==> src/rtl/booth_digit_sequencer.sv <==
// ---------------------------------------------------------------------------
// booth_digit_sequencer
//
// Purpose:
//   Accepts a WIDTH-bit multiplier operand over a valid/ready handshake and
//   emits its Booth-recoded digits (radix 2^GROUP) one per transfer, LSB
//   group first, as sign + magnitude. Handles signed and unsigned operands
//   and flags the final digit for the partial-product selector/accumulator.
//
// Parameters:
//   WIDTH  operand width (>= GROUP)
//   GROUP  bits retired per digit, legal values 2, 3, 4
//
// Ports:
//   clk        clock, all state updates on the rising edge
//   rst        synchronous active-high reset (priority over clear)
//   clear      synchronous abort, discards the current operand
//   in_valid   operand valid
//   in_ready   sequencer can accept an operand (IDLE only)
//   in_data    multiplier operand
//   in_signed  1: two's-complement operand, 0: unsigned
//   dig_valid  digit valid
//   dig_ready  consumer accepts the digit
//   dig_neg    digit is negative (never set for a zero digit)
//   dig_mag    digit magnitude, 0 .. 2^(GROUP-1)
//   dig_idx    digit index, weight 2^(GROUP*dig_idx)
//   dig_last   final digit of the operand
//
// Build option:
//   BOOTH_SEQ_EARLY_TERM_EN  when defined, dig_last is also raised as soon as
//                            every remaining digit would be zero.
// ---------------------------------------------------------------------------
module booth_digit_sequencer #(
  parameter  int WIDTH = 16,
  parameter  int GROUP = 4,
  localparam int NDMAX = (WIDTH + GROUP) / GROUP,
  localparam int IW    = $clog2(NDMAX)
) (
  input  logic             clk,
  input  logic             rst,
  input  logic             clear,
  input  logic             in_valid,
  output logic             in_ready,
  input  logic [WIDTH-1:0] in_data,
  input  logic             in_signed,
  output logic             dig_valid,
  input  logic             dig_ready,
  output logic             dig_neg,
  output logic [GROUP-1:0] dig_mag,
  output logic [IW-1:0]    dig_idx,
  output logic             dig_last
);

  localparam int EW   = NDMAX * GROUP;
  localparam int ND_S = (WIDTH + GROUP - 1) / GROUP;
  localparam logic [IW-1:0] LAST_S = IW'(ND_S - 1);
  localparam logic [IW-1:0] LAST_U = IW'(NDMAX - 1);

  typedef enum logic {
    IDLE,
    RUN
  } state_t;

  state_t         state;
  state_t         state_next;
  logic [EW-1:0]  sreg;
  logic           prev;
  logic [IW-1:0]  idx;
  logic           sgn;

  logic           load;
  logic           advance;
  logic           run;
  logic [EW-1:0]  ext;
  logic           fill;
  logic [GROUP-1:0] grp;
  logic [GROUP:0] dval;
  logic [GROUP:0] mag_full;
  logic           last_raw;
  logic           idx_last;

  assign run = (state == RUN);

  // Extension bit of the operand: sign bit for signed operands, zero for
  // unsigned ones. Used both when loading and as the shift fill.
  assign ext  = {{(EW - WIDTH){in_signed & in_data[WIDTH-1]}}, in_data};
  assign fill = sgn & sreg[EW-1];

  // Digit decode from the registered low group and previous bit. The group
  // is read as a GROUP-bit two's-complement number and the previous bit is
  // added; GROUP+1 bits cover the range -2^(G-1) .. +2^(G-1).
  always_comb begin
    grp      = sreg[GROUP-1:0];
    dval     = {grp[GROUP-1], grp} + {{GROUP{1'b0}}, prev};
    mag_full = dval[GROUP] ? (~dval + 1'b1) : dval;
  end

  // Last-digit detection: the index reaching the digit count of the
  // operand's signedness, optionally OR'd with "everything above this group
  // is a copy of the group's top bit", which makes all later digits zero.
  always_comb begin
    idx_last = sgn ? (idx == LAST_S) : (idx == LAST_U);
`ifdef BOOTH_SEQ_EARLY_TERM_EN
    if (grp[GROUP-1]) begin
      last_raw = idx_last | (&sreg[EW-1:GROUP]);
    end else begin
      last_raw = idx_last | ~(|sreg[EW-1:GROUP]);
    end
`else
    last_raw = idx_last;
`endif
  end

  // Outputs are gated by the RUN state so IDLE always presents reset values.
  assign dig_neg  = run & dval[GROUP];
  assign dig_mag  = run ? mag_full[GROUP-1:0] : '0;
  assign dig_idx  = run ? idx : '0;
  assign dig_last = run & last_raw;

  // State register.
  always_ff @(posedge clk) begin
    if (rst) begin
      state <= IDLE;
    end else begin
      state <= state_next;
    end
  end

  // Next-state and handshake decode. clear overrides any handshake in the
  // same cycle, so a concurrent digit transfer or operand load is dropped.
  always_comb begin
    state_next = state;
    in_ready   = 1'b0;
    dig_valid  = 1'b0;
    load       = 1'b0;
    advance    = 1'b0;
    case (state)
      IDLE: begin
        in_ready = 1'b1;
        if (in_valid) begin
          load       = 1'b1;
          state_next = RUN;
        end
      end
      RUN: begin
        dig_valid = 1'b1;
        if (dig_ready) begin
          if (last_raw) begin
            state_next = IDLE;
          end else begin
            advance = 1'b1;
          end
        end
      end
      default: state_next = IDLE;
    endcase
    if (clear) begin
      state_next = IDLE;
      load       = 1'b0;
      advance    = 1'b0;
    end
  end

  // Operand shift register, previous bit, digit index and signedness.
  always_ff @(posedge clk) begin
    if (rst || clear) begin
      sreg <= '0;
      prev <= 1'b0;
      idx  <= '0;
      sgn  <= 1'b0;
    end else if (load) begin
      sreg <= ext;
      prev <= 1'b0;
      idx  <= '0;
      sgn  <= in_signed;
    end else if (advance) begin
      sreg <= {{GROUP{fill}}, sreg[EW-1:GROUP]};
      prev <= sreg[GROUP-1];
      idx  <= idx + 1'b1;
    end
  end

endmodule

==> config.mk <==
export PLATFORM = asap7
export DESIGN_NAME = booth_digit_sequencer
export DESIGN_NICKNAME = d
export VERILOG_FILES = /design/src/rtl/booth_digit_sequencer.sv
export SDC_FILE = /design/constraint.sdc
export NUM_CORES = 1
export LEC_CHECK = 0
export BUFFER_PORTS_ARGS = -buffer_cell BUFx3_ASAP7_75t_R
export CAP_MARGIN = 20
export CORE_ASPECT_RATIO = 2
export CORE_UTILIZATION = 40
export CORNER = TC
export CTS_BUF_LIST = BUFx4_ASAP7_75t_R
export DETAILED_ROUTE_END_ITERATION = 10
export PLACE_DENSITY = 0.66
export SYNTH_ARGS = -nofsm -noshare
export SYNTH_HDL_FRONTEND = slang
export SYNTH_SLANG_ARGS = --single-unit
==> constraint.sdc <==
# times in ps, capacitances in fF
create_clock -name clk -period 240 [get_ports clk]
set_clock_uncertainty 10 [all_clocks]
set_input_delay 48 -clock clk [delete_from_list [all_inputs] [get_ports clk]]
set_output_delay 48 -clock clk [all_outputs]
set_load 1 [all_outputs]
==> results of run 1 <==
[cell usage after synthesis]
library cell | instances | area share, %
MAJx2 | 1 | 0.70
OAI21x1 | 2 | 1.2
NAND2x1 | 18 | 8.4
OA21x2 | 3 | 1.6
BUFx12f | 1 | 1.4
OA33x2 | 1 | 0.78
AND5x1 | 1 | 0.62
OR2x6 | 1 | 0.94
NAND2x2 | 1 | 0.78
BUFx3 | 4 | 1.9
AO32x1 | 4 | 2.5
AND4x1 | 1 | 0.55
INVx2 | 1 | 0.31
OR3x1 | 5 | 2.3
DFFHQNx1 | 23 | 36
NOR3x1 | 1 | 0.86
AND2x2 | 5 | 2.3
OA211x2 | 16 | 10
BUFx2 | 3 | 1.2
OR2x2 | 1 | 0.47
INVx1 | 6 | 1.4
AOI211x1 | 1 | 0.94
XOR2x2 | 4 | 3.4
BUFx6f | 2 | 1.6
OR4x1 | 1 | 0.55
AO21x1 | 15 | 7.0
NOR2x1 | 19 | 8.9
AND3x1 | 3 | 1.4
[final timing paths]
kind | to | depth (start not counted) | from
hold reg to reg | sreg[15]$_SDFFE_PP0P_ | 2 | sreg[15]$_SDFFE_PP0P_
setup / recovery | dig_mag[1] | 5 | prev$_SDFFE_PP0P_
setup reg to reg | sreg[9]$_SDFFE_PP0P_ | 6 | run$_SDFF_PP0_
hold / removal | sreg[13]$_SDFFE_PP0P_ | 2 | in_data[13]
[metal layers]
metal / share of wire (%) / global-route usage [%] / vias up / wire length, µm
M1: - / - / 628 / -
M2: 30 / 11.4 / 784 / 114
M3: 58 / 15.2 / 72 / 222
M4: 8.5 / 2.18 / 16 / 33
M5: 3.9 / 2.21 / 0 / 15
M6: 0 / 0 / 0 / 0
M7: 0 / 0 / - / 0
[critical path: cells and delay by family, from the launching register on]
kind                       cells  cell delay, ps
xor gates and xnor gates       1              32
adders and majority gates      1              29
buffers and inverters          2              45
DFF                            1              61
and+or+nand+nor                1              19
[power groups by stage]
stage	logic, mW	registers (mW)	clock network [mW]
floorplan	0.0269	0.125	0
global placement	0.0408	0.125	0
global route	0.0483	0.120	0.0628
finish	0.0462	0.120	0.0590
detailed placement	0.0415	0.125	0
CTS	0.0455	0.120	0.0601
[sequential cells by signal, indices dropped and copies added (netlist names)]
register  flops
idx           3
prev          1
run           1
sgn           1
sreg         17
[layout make-up]
| class | instances | area (µm²) |
|---|---|---|
| Clock buffer | 3 | 0.306 |
| Clock inverter | 1 | 0.0583 |
| Fill cell | 263 | 18.3 |
| Inverter | 7 | 0.335 |
| Multi-Input combinational cell | 104 | 11.0 |
| Sequential cell | 23 | 6.71 |
| Tap cell | 70 | 2.04 |
| Timing Repair Buffer | 70 | 6.62 |
[per-stage QoR]
step	power, mW	TNS (ps)
2_1_floorplan	0.151	-312
3_3_place_gp	0.165	-102
3_5_place_dp	0.166	-131
4_1_cts	0.225	-518
5_1_grt	0.231	-713
6_report	0.225	-554
[cells by family (layout without fill, tap and decap cells)]
family	count (synthesis)	in the layout	synth area share [%]
flops	23	23	35.9
compound gates	42	42	24.1
buf+inv	17	81	7.72
fa+ha+maj	1	1	0.702
xor+xnor	4	4	3.43
simple gates	57	57	28.2
[repair_timing]
action,CTS,global route
gates resized for setup,11,4
endpoints found under the setup margin,26,31
hold buffers,1,0
setup buffers,9,1
endpoints found under the hold margin,1,0
cloned,1,0
pin swaps,14,7
==> impl_metrics.py, run 1 <==
metrics = {
    "floorplan": {
        "core_area_um2": 45.4,
        "die_x_um": 6.83,
        "die_area_um2": 79.7,
        "rows": 35,
        "die-height_um": 11.7,
        "ioPinCount": 33,
        "start_util_pct": 41.2,
    },
    "worst_setup_path": {
        "crit_path_cell_trace": "BUFx3 > MAJx2 > XOR2x2 > AND2x2 > BUFx3",
        "critPathLaunchType": "register",
        "crit_required_ps": 182,
        "arrival_ps": 239,
        "r2r_setup_slack_ps": -20,
        "slowest_stage": "DFFHQNx1",
        "cp_max_fo": 5,
        "crit_top_cell": "BUFx3",
        "cpPeakStageDelay_ps": 61,
        "crit_type": "reg -> out",
        "cp-end-kind": "output port",
    },
    "timing": {
        "report.final.slew_viol_count": 0,
        "rsz0062_at_grt": "true",
        "whs_ps": 3.57,
        "max_freq_mhz": 3370,
        "slew_headroom_pct": 82.3,
        "final.setup.worst_slack_ps": -56.6,
        "fin_crit_sh_pct": 124,
        "hold_viol": 0,
        "tightest_slew_ps": 56.6,
        "setup_viol": 28,
        "min_period_ps": 297,
    },
    "cells_and_area": {
        "final_nets": 231,
        "fin_util_pct": 59.7,
        "synthToLayoutAreaGrowth_pct": 45.0,
        "antenna_cells": 0,
        "final_common_cell": "BUFx3",
        "fin_cells": 278,
        "drive_above_1_share_pct": 56.3,
        "final_area_um2": 27.1,
        "final_cell_mix": "BUFx3, DFFHQNx1, NAND2x1, OA211x2",
    },
    "clocking": {
        "cts_tree": "built",
        "insertion_delay_ps": 53,
        "cts_buffers": 3,
        "clk_root_buffer_cell": "BUFx4",
        "clk_pin_slew_worst_paths_ps": 25,
        "clockBufferDepth": 2,
        "cts_num_sinks": 23,
        "h-tree-depth": 1,
    },
    "synth": {
        "ys_ff_latch": 23,
        "yosys_warnings": 1,
        "synth_area_um2": 18.7,
        "synth_fp_nets": 166,
        "ys_seq_area_share_pct": 35.9,
        "synth_area_per_cell_um2": 0.130,
        "synth.distinct_cells": 28,
        "synthCells": 144,
    },
    "power_and_ir_drop": {
        "clkPwrFrac_pct": 26.2,
        "power_frac_seq_pct": 53.2,
        "pwr-share-comb_pct": 20.5,
        "p_switching_mw": 0.0577,
        "peakVddDrop_mv": 3.24,
        "power.leakage_nw": 29.1,
        "p_int_mw": 0.167,
        "power_density_nw_per_um2": 8300,
        "p_sw_share_pct": 25.7,
    },
    "grt": {
        "grt_overflow": 0,
        "grt_pass1_vias": 1591,
        "grt_max_degree": 19,
        "grt_pass1_wl_um": 657,
        "globalRouteTotalUtil_pct": 6.50,
    },
    "routing": {
        "wire_per_inst_um": 1.39,
        "wl_um": 386,
        "vias_per_cell": 5.40,
        "postRouteAntennaNets": 0,
        "first_pass_iters": 2,
        "vias": 1500,
        "drc": 0,
        "drt-initial-drc-count": 48,
    },
    "place": {
        "io_buffer_count": 32,
        "place_congestion": 0.493,
        "post-place-ws_ps": -10.1,
        "dp_cells": 263,
        "place_area_um2": 25.2,
        "dpl.hpwl_um": 310,
    },
    "min_path": {
        "hp-class": "in -> reg",
    },
    "status": {
        "status": "complete, but fails checks",
        "violations": "setup timing",
    },
    "flow_run": {
        "drv_cap": 0,
    },
}
(Power assumes the default switching activity.)
==> run 2, diff against run 1 <==
CORE_UTILIZATION = 50   (was 40)
GPL_TIMING_DRIVEN = 0   (was not set)
PLACE_DENSITY = 0.78   (was 0.66)
==> run 2 against run 1 <==
The flow still finishes with violations (setup timing). Hold slack improved by 0.42 ps. Global-route usage rose by 0.80 points. Fmax is 1.7% lower. Flip-flop and latch count stayed put. Design area shrank 4.4%. Power decreased by 0.38%. Clock power increased by 0.7%. First-iteration DRC count shrank 77%. Wire length up 0.52%. Critical path type unchanged. Largest cell class unchanged.
==> impl_metrics.py, run 2 (synthesis results as in run 1) <==
metrics = {
    "status": {
        "status": "complete, but fails checks",
        "violations": "setup timing",
    },
    "timing": {
        "tightest_slew_ps": 63.9,
        "rsz0062_at_grt": "true",
        "slew_headroom_pct": 80.0,
        "hold_viol": 0,
        "min_period_ps": 302,
        "final.setup.worst_slack_ps": -61.8,
        "whs_ps": 3.99,
        "fin_crit_sh_pct": 126,
        "report.final.slew_viol_count": 0,
        "max_freq_mhz": 3310,
        "setup_viol": 28,
        "setup_tns_ps": -610,
    },
    "routing": {
        "m3_length_um": 224,
        "wl_um": 388,
        "drt-initial-drc-count": 11,
        "wire_per_inst_um": 1.48,
        "vias": 1478,
        "vias_per_cell": 5.64,
        "drc": 0,
        "m2_length_um": 120,
        "postRouteAntennaNets": 0,
        "first_pass_iters": 2,
        "routed-wl-m4_um": 25,
    },
    "floorplan": {
        "rows": 31,
        "core_area_um2": 35.7,
        "start_util_pct": 52.3,
        "die-height_um": 10.6,
        "ioPinCount": 33,
        "die_x_um": 6.32,
        "die_area_um2": 67.3,
    },
    "cells_and_area": {
        "synthToLayoutAreaGrowth_pct": 38.7,
        "regMostFlops": "sreg",
        "final_common_cell": "BUFx3",
        "antenna_cells": 0,
        "largest_reg_flops": 17,
        "final_nets": 223,
        "n_fill_cell": 206,
        "fin_cells": 262,
        "final_cell_mix": "BUFx3, DFFHQNx1, NOR2x1",
        "drive_above_1_share_pct": 53.0,
        "largestRegisters": "sreg: 17 flops, idx: 3 flops",
    },
    "clocking": {
        "insertion_delay_ps": 53,
        "cts_num_sinks": 23,
        "clk_root_buffer_cell": "BUFx4",
        "cts_buffers": 3,
        "clockBufferDepth": 2,
        "clk_pin_slew_worst_paths_ps": 26,
        "cts_tree": "built",
        "h-tree-depth": 1,
    },
    "min_path": {
        "min_from": "in_data[13]",
        "hold_end": "sreg[13]$_SDFFE_PP0P_",
        "hp-class": "in -> reg",
        "hold-path-cell-count": 2,
    },
    "power_and_ir_drop": {
        "peakVddDrop_mv": 2.88,
        "power_density_nw_per_um2": 8640,
        "power.leakage_nw": 27.2,
        "totalPowerFinal_mw": 0.224,
    },
    "grt": {
        "globalRouteTotalUtil_pct": 7.30,
        "grt_max_degree": 14,
        "grt_overflow": 0,
        "grt_pass1_wl_um": 637,
        "grt_pass1_vias": 1540,
    },
    "worst_setup_path": {
        "crit_required_ps": 182,
        "crit_type": "reg -> out",
        "cp_max_fo": 4,
        "arrival_ps": 244,
        "r2r_cells": 6,
        "startpoint": "sreg[1]$_SDFFE_PP0P_",
        "cp-end-kind": "output port",
        "r2r_end": "sreg[2]$_SDFFE_PP0P_",
        "worstReg2RegStart": "run$_SDFF_PP0_",
        "critPathLaunchType": "register",
        "r2r_setup_slack_ps": -21,
    },
    "place": {
        "dp_cells": 238,
        "place_congestion": 0.514,
        "dpl.hpwl_um": 293,
        "post-place-ws_ps": -36.8,
        "io_buffer_count": 32,
    },
    "flow_run": {
        "drv_cap": 0,
    },
}
==> run 2: cell types whose count changed in the layout (fill, tap and decap cells not counted), sizes merged <==
cell  delta
BUF      -8
==> run 2: metal layers <==
layer	track usage (%)	vias to the layer above	share of wire (%)
M1	-	612	-
M2	11.8	779	31
M7	0	-	0
M6	0	0	0
M4	2.07	17	6.4
M5	3.31	0	4.6
M3	17.8	70	58
==> run 2: layout make-up <==
class	instances	area [µm²]	area share, %
Inverter	7	0.335	1.29
Buffer	8	0.991	3.82
Clock inverter	1	0.0583	0.225
Tap cell	62	1.81	6.97
Multi-Input combinational cell	104	10.9	42.1
Timing Repair Buffer	54	4.81	18.6
Sequential cell	23	6.71	25.9
Clock buffer	3	0.306	1.18
==> run 2: report_power, final <==
part / total [mW] / internal, mW / switching, mW / leakage (nW)
Sequential: 0.120 / 0.117 / 0.00307 / 5.07
Combinational: 0.0446 / 0.0249 / 0.0197 / 21.7
Clock: 0.0594 / 0.0239 / 0.0355 / 0.409
Total: 0.224 / 0.166 / 0.0583 / 27.2
==> run 2: worst max-delay path by stage <==
stage | endpoint | slack, ps | cells after the start
finish | dig_mag[3] | -62 | 5
global route | dig_mag[3] | -70 | 5
CTS | dig_mag[2] | -64 | 6
detailed placement | sreg[2]$_SDFFE_PP0P_ | -37 | 7
global placement | sreg[1]$_SDFFE_PP0P_ | -34 | 7
floorplan | sreg[0]$_SDFFE_PP0P_ | -26 | 7
==> run 2: through the flow <==
stage / util, % / area [µm²]
3_5_place_dp: 65.8 / 23.5
4_1_cts: 71.9 / 25.7
2_1_floorplan: - / 18.9
6_report: 72.6 / 25.9
5_1_grt: 72.6 / 25.9
3_3_place_gp: 65.8 / 23.5
==> run 2: repair_timing <==
action	CTS	global route
setup buffers	15	3
hold endpoints to repair	1	0
setup endpoints to repair	27	29
hold buffers	2	0
pin swaps	19	7
gates resized for setup	9	1
cloned	2	0
==> run 2: critical path, cell delays in order (launching register included) <==
cell,delay [ps]
DFFHQNx1,65
BUFx3,28
OR4x1,44
NOR2x1,13
OA21x2,22
BUFx3,16
==> run 3, diff against run 2 <==
MAX_ROUTING_LAYER = M5   (was not set)
SKIP_LAST_GASP = 1   (was not set)
==> run 3 against run 2 <==
The flow still finishes with violations (setup timing). Critical path depth stayed put. Setup slack hardly changed. Sequential power hardly changed. Fmax hardly changed. Non-clock buffer count stayed put. Wire length is 0.52% lower. Sequential share of layout area stayed put. Combinational power hardly changed. Critical endpoint unchanged. Highest routed layer unchanged.
==> impl_metrics.py, run 3 (synthesis results as in run 1) <==
metrics = {
    "place": {
        "post-place-ws_ps": -36.9,
        "place_congestion": 0.522,
        "io_buffer_count": 32,
        "dpl.hpwl_um": 293,
    },
    "timing": {
        "tightest_slew_ps": 63.8,
        "slew_headroom_pct": 80.1,
        "max_freq_mhz": 3310,
        "setup_viol": 28,
        "whs_ps": 4.24,
        "report.final.slew_viol_count": 0,
        "min_period_ps": 302,
        "rsz0062_at_grt": "true",
        "fin_crit_sh_pct": 126,
        "hold_viol": 0,
        "final.setup.worst_slack_ps": -61.7,
    },
    "cells_and_area": {
        "antenna_cells": 0,
        "final_cell_mix": "BUFx3, DFFHQNx1, NOR2x1",
        "final_common_cell": "BUFx3",
        "synthToLayoutAreaGrowth_pct": 38.7,
        "regMostFlops": "sreg",
        "largest_reg_flops": 17,
        "drive_above_1_share_pct": 53.0,
        "final_nets": 223,
        "largestRegisters": "sreg: 17 flops, idx: 3 flops",
    },
    "routing": {
        "wire_per_inst_um": 1.47,
        "first_pass_iters": 2,
        "vias_per_cell": 5.70,
        "drc": 0,
        "drt-initial-drc-count": 12,
        "m3_length_um": 222,
        "routed-wl-m4_um": 16,
        "m2_length_um": 131,
        "vias": 1493,
        "postRouteAntennaNets": 0,
        "wl_um": 386,
    },
    "clocking": {
        "cts_buffers": 3,
        "cts_tree": "built",
        "clk_pin_slew_worst_paths_ps": 26,
        "clockBufferDepth": 2,
        "clk_root_buffer_cell": "BUFx4",
        "h-tree-depth": 1,
        "insertion_delay_ps": 53,
        "cts_num_sinks": 23,
    },
    "power_and_ir_drop": {
        "power.leakage_nw": 27.2,
        "p_sw_share_pct": 26.0,
        "power_density_nw_per_um2": 8640,
        "p_int_mw": 0.166,
        "clkPwrFrac_pct": 26.5,
        "pwr-share-comb_pct": 19.9,
        "p_switching_mw": 0.0583,
        "peakVddDrop_mv": 2.89,
        "power_frac_seq_pct": 53.6,
    },
    "grt": {
        "globalRouteTotalUtil_pct": 9.48,
        "grt_overflow": 0,
        "grt_pass1_vias": 1528,
        "grt_max_degree": 14,
        "grt_pass1_wl_um": 640,
    },
    "floorplan": {
        "rows": 31,
        "start_util_pct": 52.3,
        "ioPinCount": 33,
        "die_x_um": 6.32,
        "die_area_um2": 67.3,
        "core_area_um2": 35.7,
        "die-height_um": 10.6,
    },
    "status": {
        "violations": "setup timing",
        "status": "complete, but fails checks",
    },
    "worst_setup_path": {
        "cp_max_fo": 4,
        "crit_required_ps": 182,
        "arrival_ps": 244,
        "cp-end-kind": "output port",
        "critPathLaunchType": "register",
        "crit_type": "reg -> out",
    },
    "flow_run": {
        "drv_cap": 0,
    },
    "min_path": {
        "hp-class": "in -> reg",
    },
}
-- run 3: cell counts in the layout (fill, tap and decap cells not counted) --
Identical to the previous run, type by type.
-- run 3: final timing paths --
path,startpoint,end,slack (ps),cells after the start
max reg2reg,run$_SDFF_PP0_,sreg[2]$_SDFFE_PP0P_,-21,6
min,in_data[13],sreg[13]$_SDFFE_PP0P_,4,2
min reg2reg,sreg[13]$_SDFFE_PP0P_,sreg[13]$_SDFFE_PP0P_,62,2
max,sreg[1]$_SDFFE_PP0P_,dig_mag[3],-62,5
-- run 3: layout make-up --
| type | instances | area, µm² |
|---|---|---|
| inverter | 7 | 0.335 |
| buffer | 8 | 0.991 |
| fill | 206 | 9.78 |
| sequential | 23 | 6.71 |
| timing repair buffer | 54 | 4.81 |
| multi-input combinational | 104 | 10.9 |
| tap | 62 | 1.81 |
| clock buffer | 3 | 0.306 |
| clock inverter | 1 | 0.0583 |
-- run 3: stage by stage --
| step | area [µm²] | power (mW) | utilization [%] | instances | setup TNS (ps) |
|---|---|---|---|---|---|
| floorplan | 18.9 | 0.151 | - | 144 | -312 |
| global placement | 23.5 | 0.164 | 65.8 | 238 | -480 |
| detailed placement | 23.5 | 0.164 | 65.8 | 238 | -529 |
| CTS | 25.7 | 0.224 | 71.9 | 260 | -604 |
| global route | 25.9 | 0.230 | 72.6 | 262 | -786 |
| finish | 25.9 | 0.224 | 72.6 | 262 | -608 |
-- run 3: worst max-delay path, stage by stage, from the launching register on --
cell      delay (ps)
DFFHQNx1          66
BUFx3             28
OR4x1             44
NOR2x1            13
OA21x2            22
BUFx3             16
-- run 3: repair_timing --
| item | in CTS | in global routing |
|---|---|---|
| setup endpoints to repair | 27 | 29 |
| setup buffers | 15 | 3 |
| hold endpoints to repair | 1 | 0 |
| pin swaps | 19 | 7 |
| hold buffers | 2 | 0 |
| cloned | 2 | 0 |
| gates resized for setup | 9 | 1 |
-- run 3: power by group through the flow --
stage               clock (mW)  combinational (mW)  sequential, mW
detailed placement           0              0.0396           0.125
floorplan                    0              0.0269           0.125
global placement             0              0.0390           0.125
finish                  0.0594              0.0446           0.120
global route            0.0632              0.0464           0.120
CTS                     0.0596              0.0441           0.120
-- run 3: per-layer routing --
| metal | up-vias | track usage (%) | part of all wire, % |
|---|---|---|---|
| M3 | 69 | 18.0 | 58 |
| M6 | 0 | - | 0 |
| M2 | 795 | 12.5 | 34 |
| M1 | 612 | - | - |
| M7 | - | - | 0 |
| M5 | 0 | 2.99 | 4.1 |
| M4 | 17 | 1.22 | 4.1 |
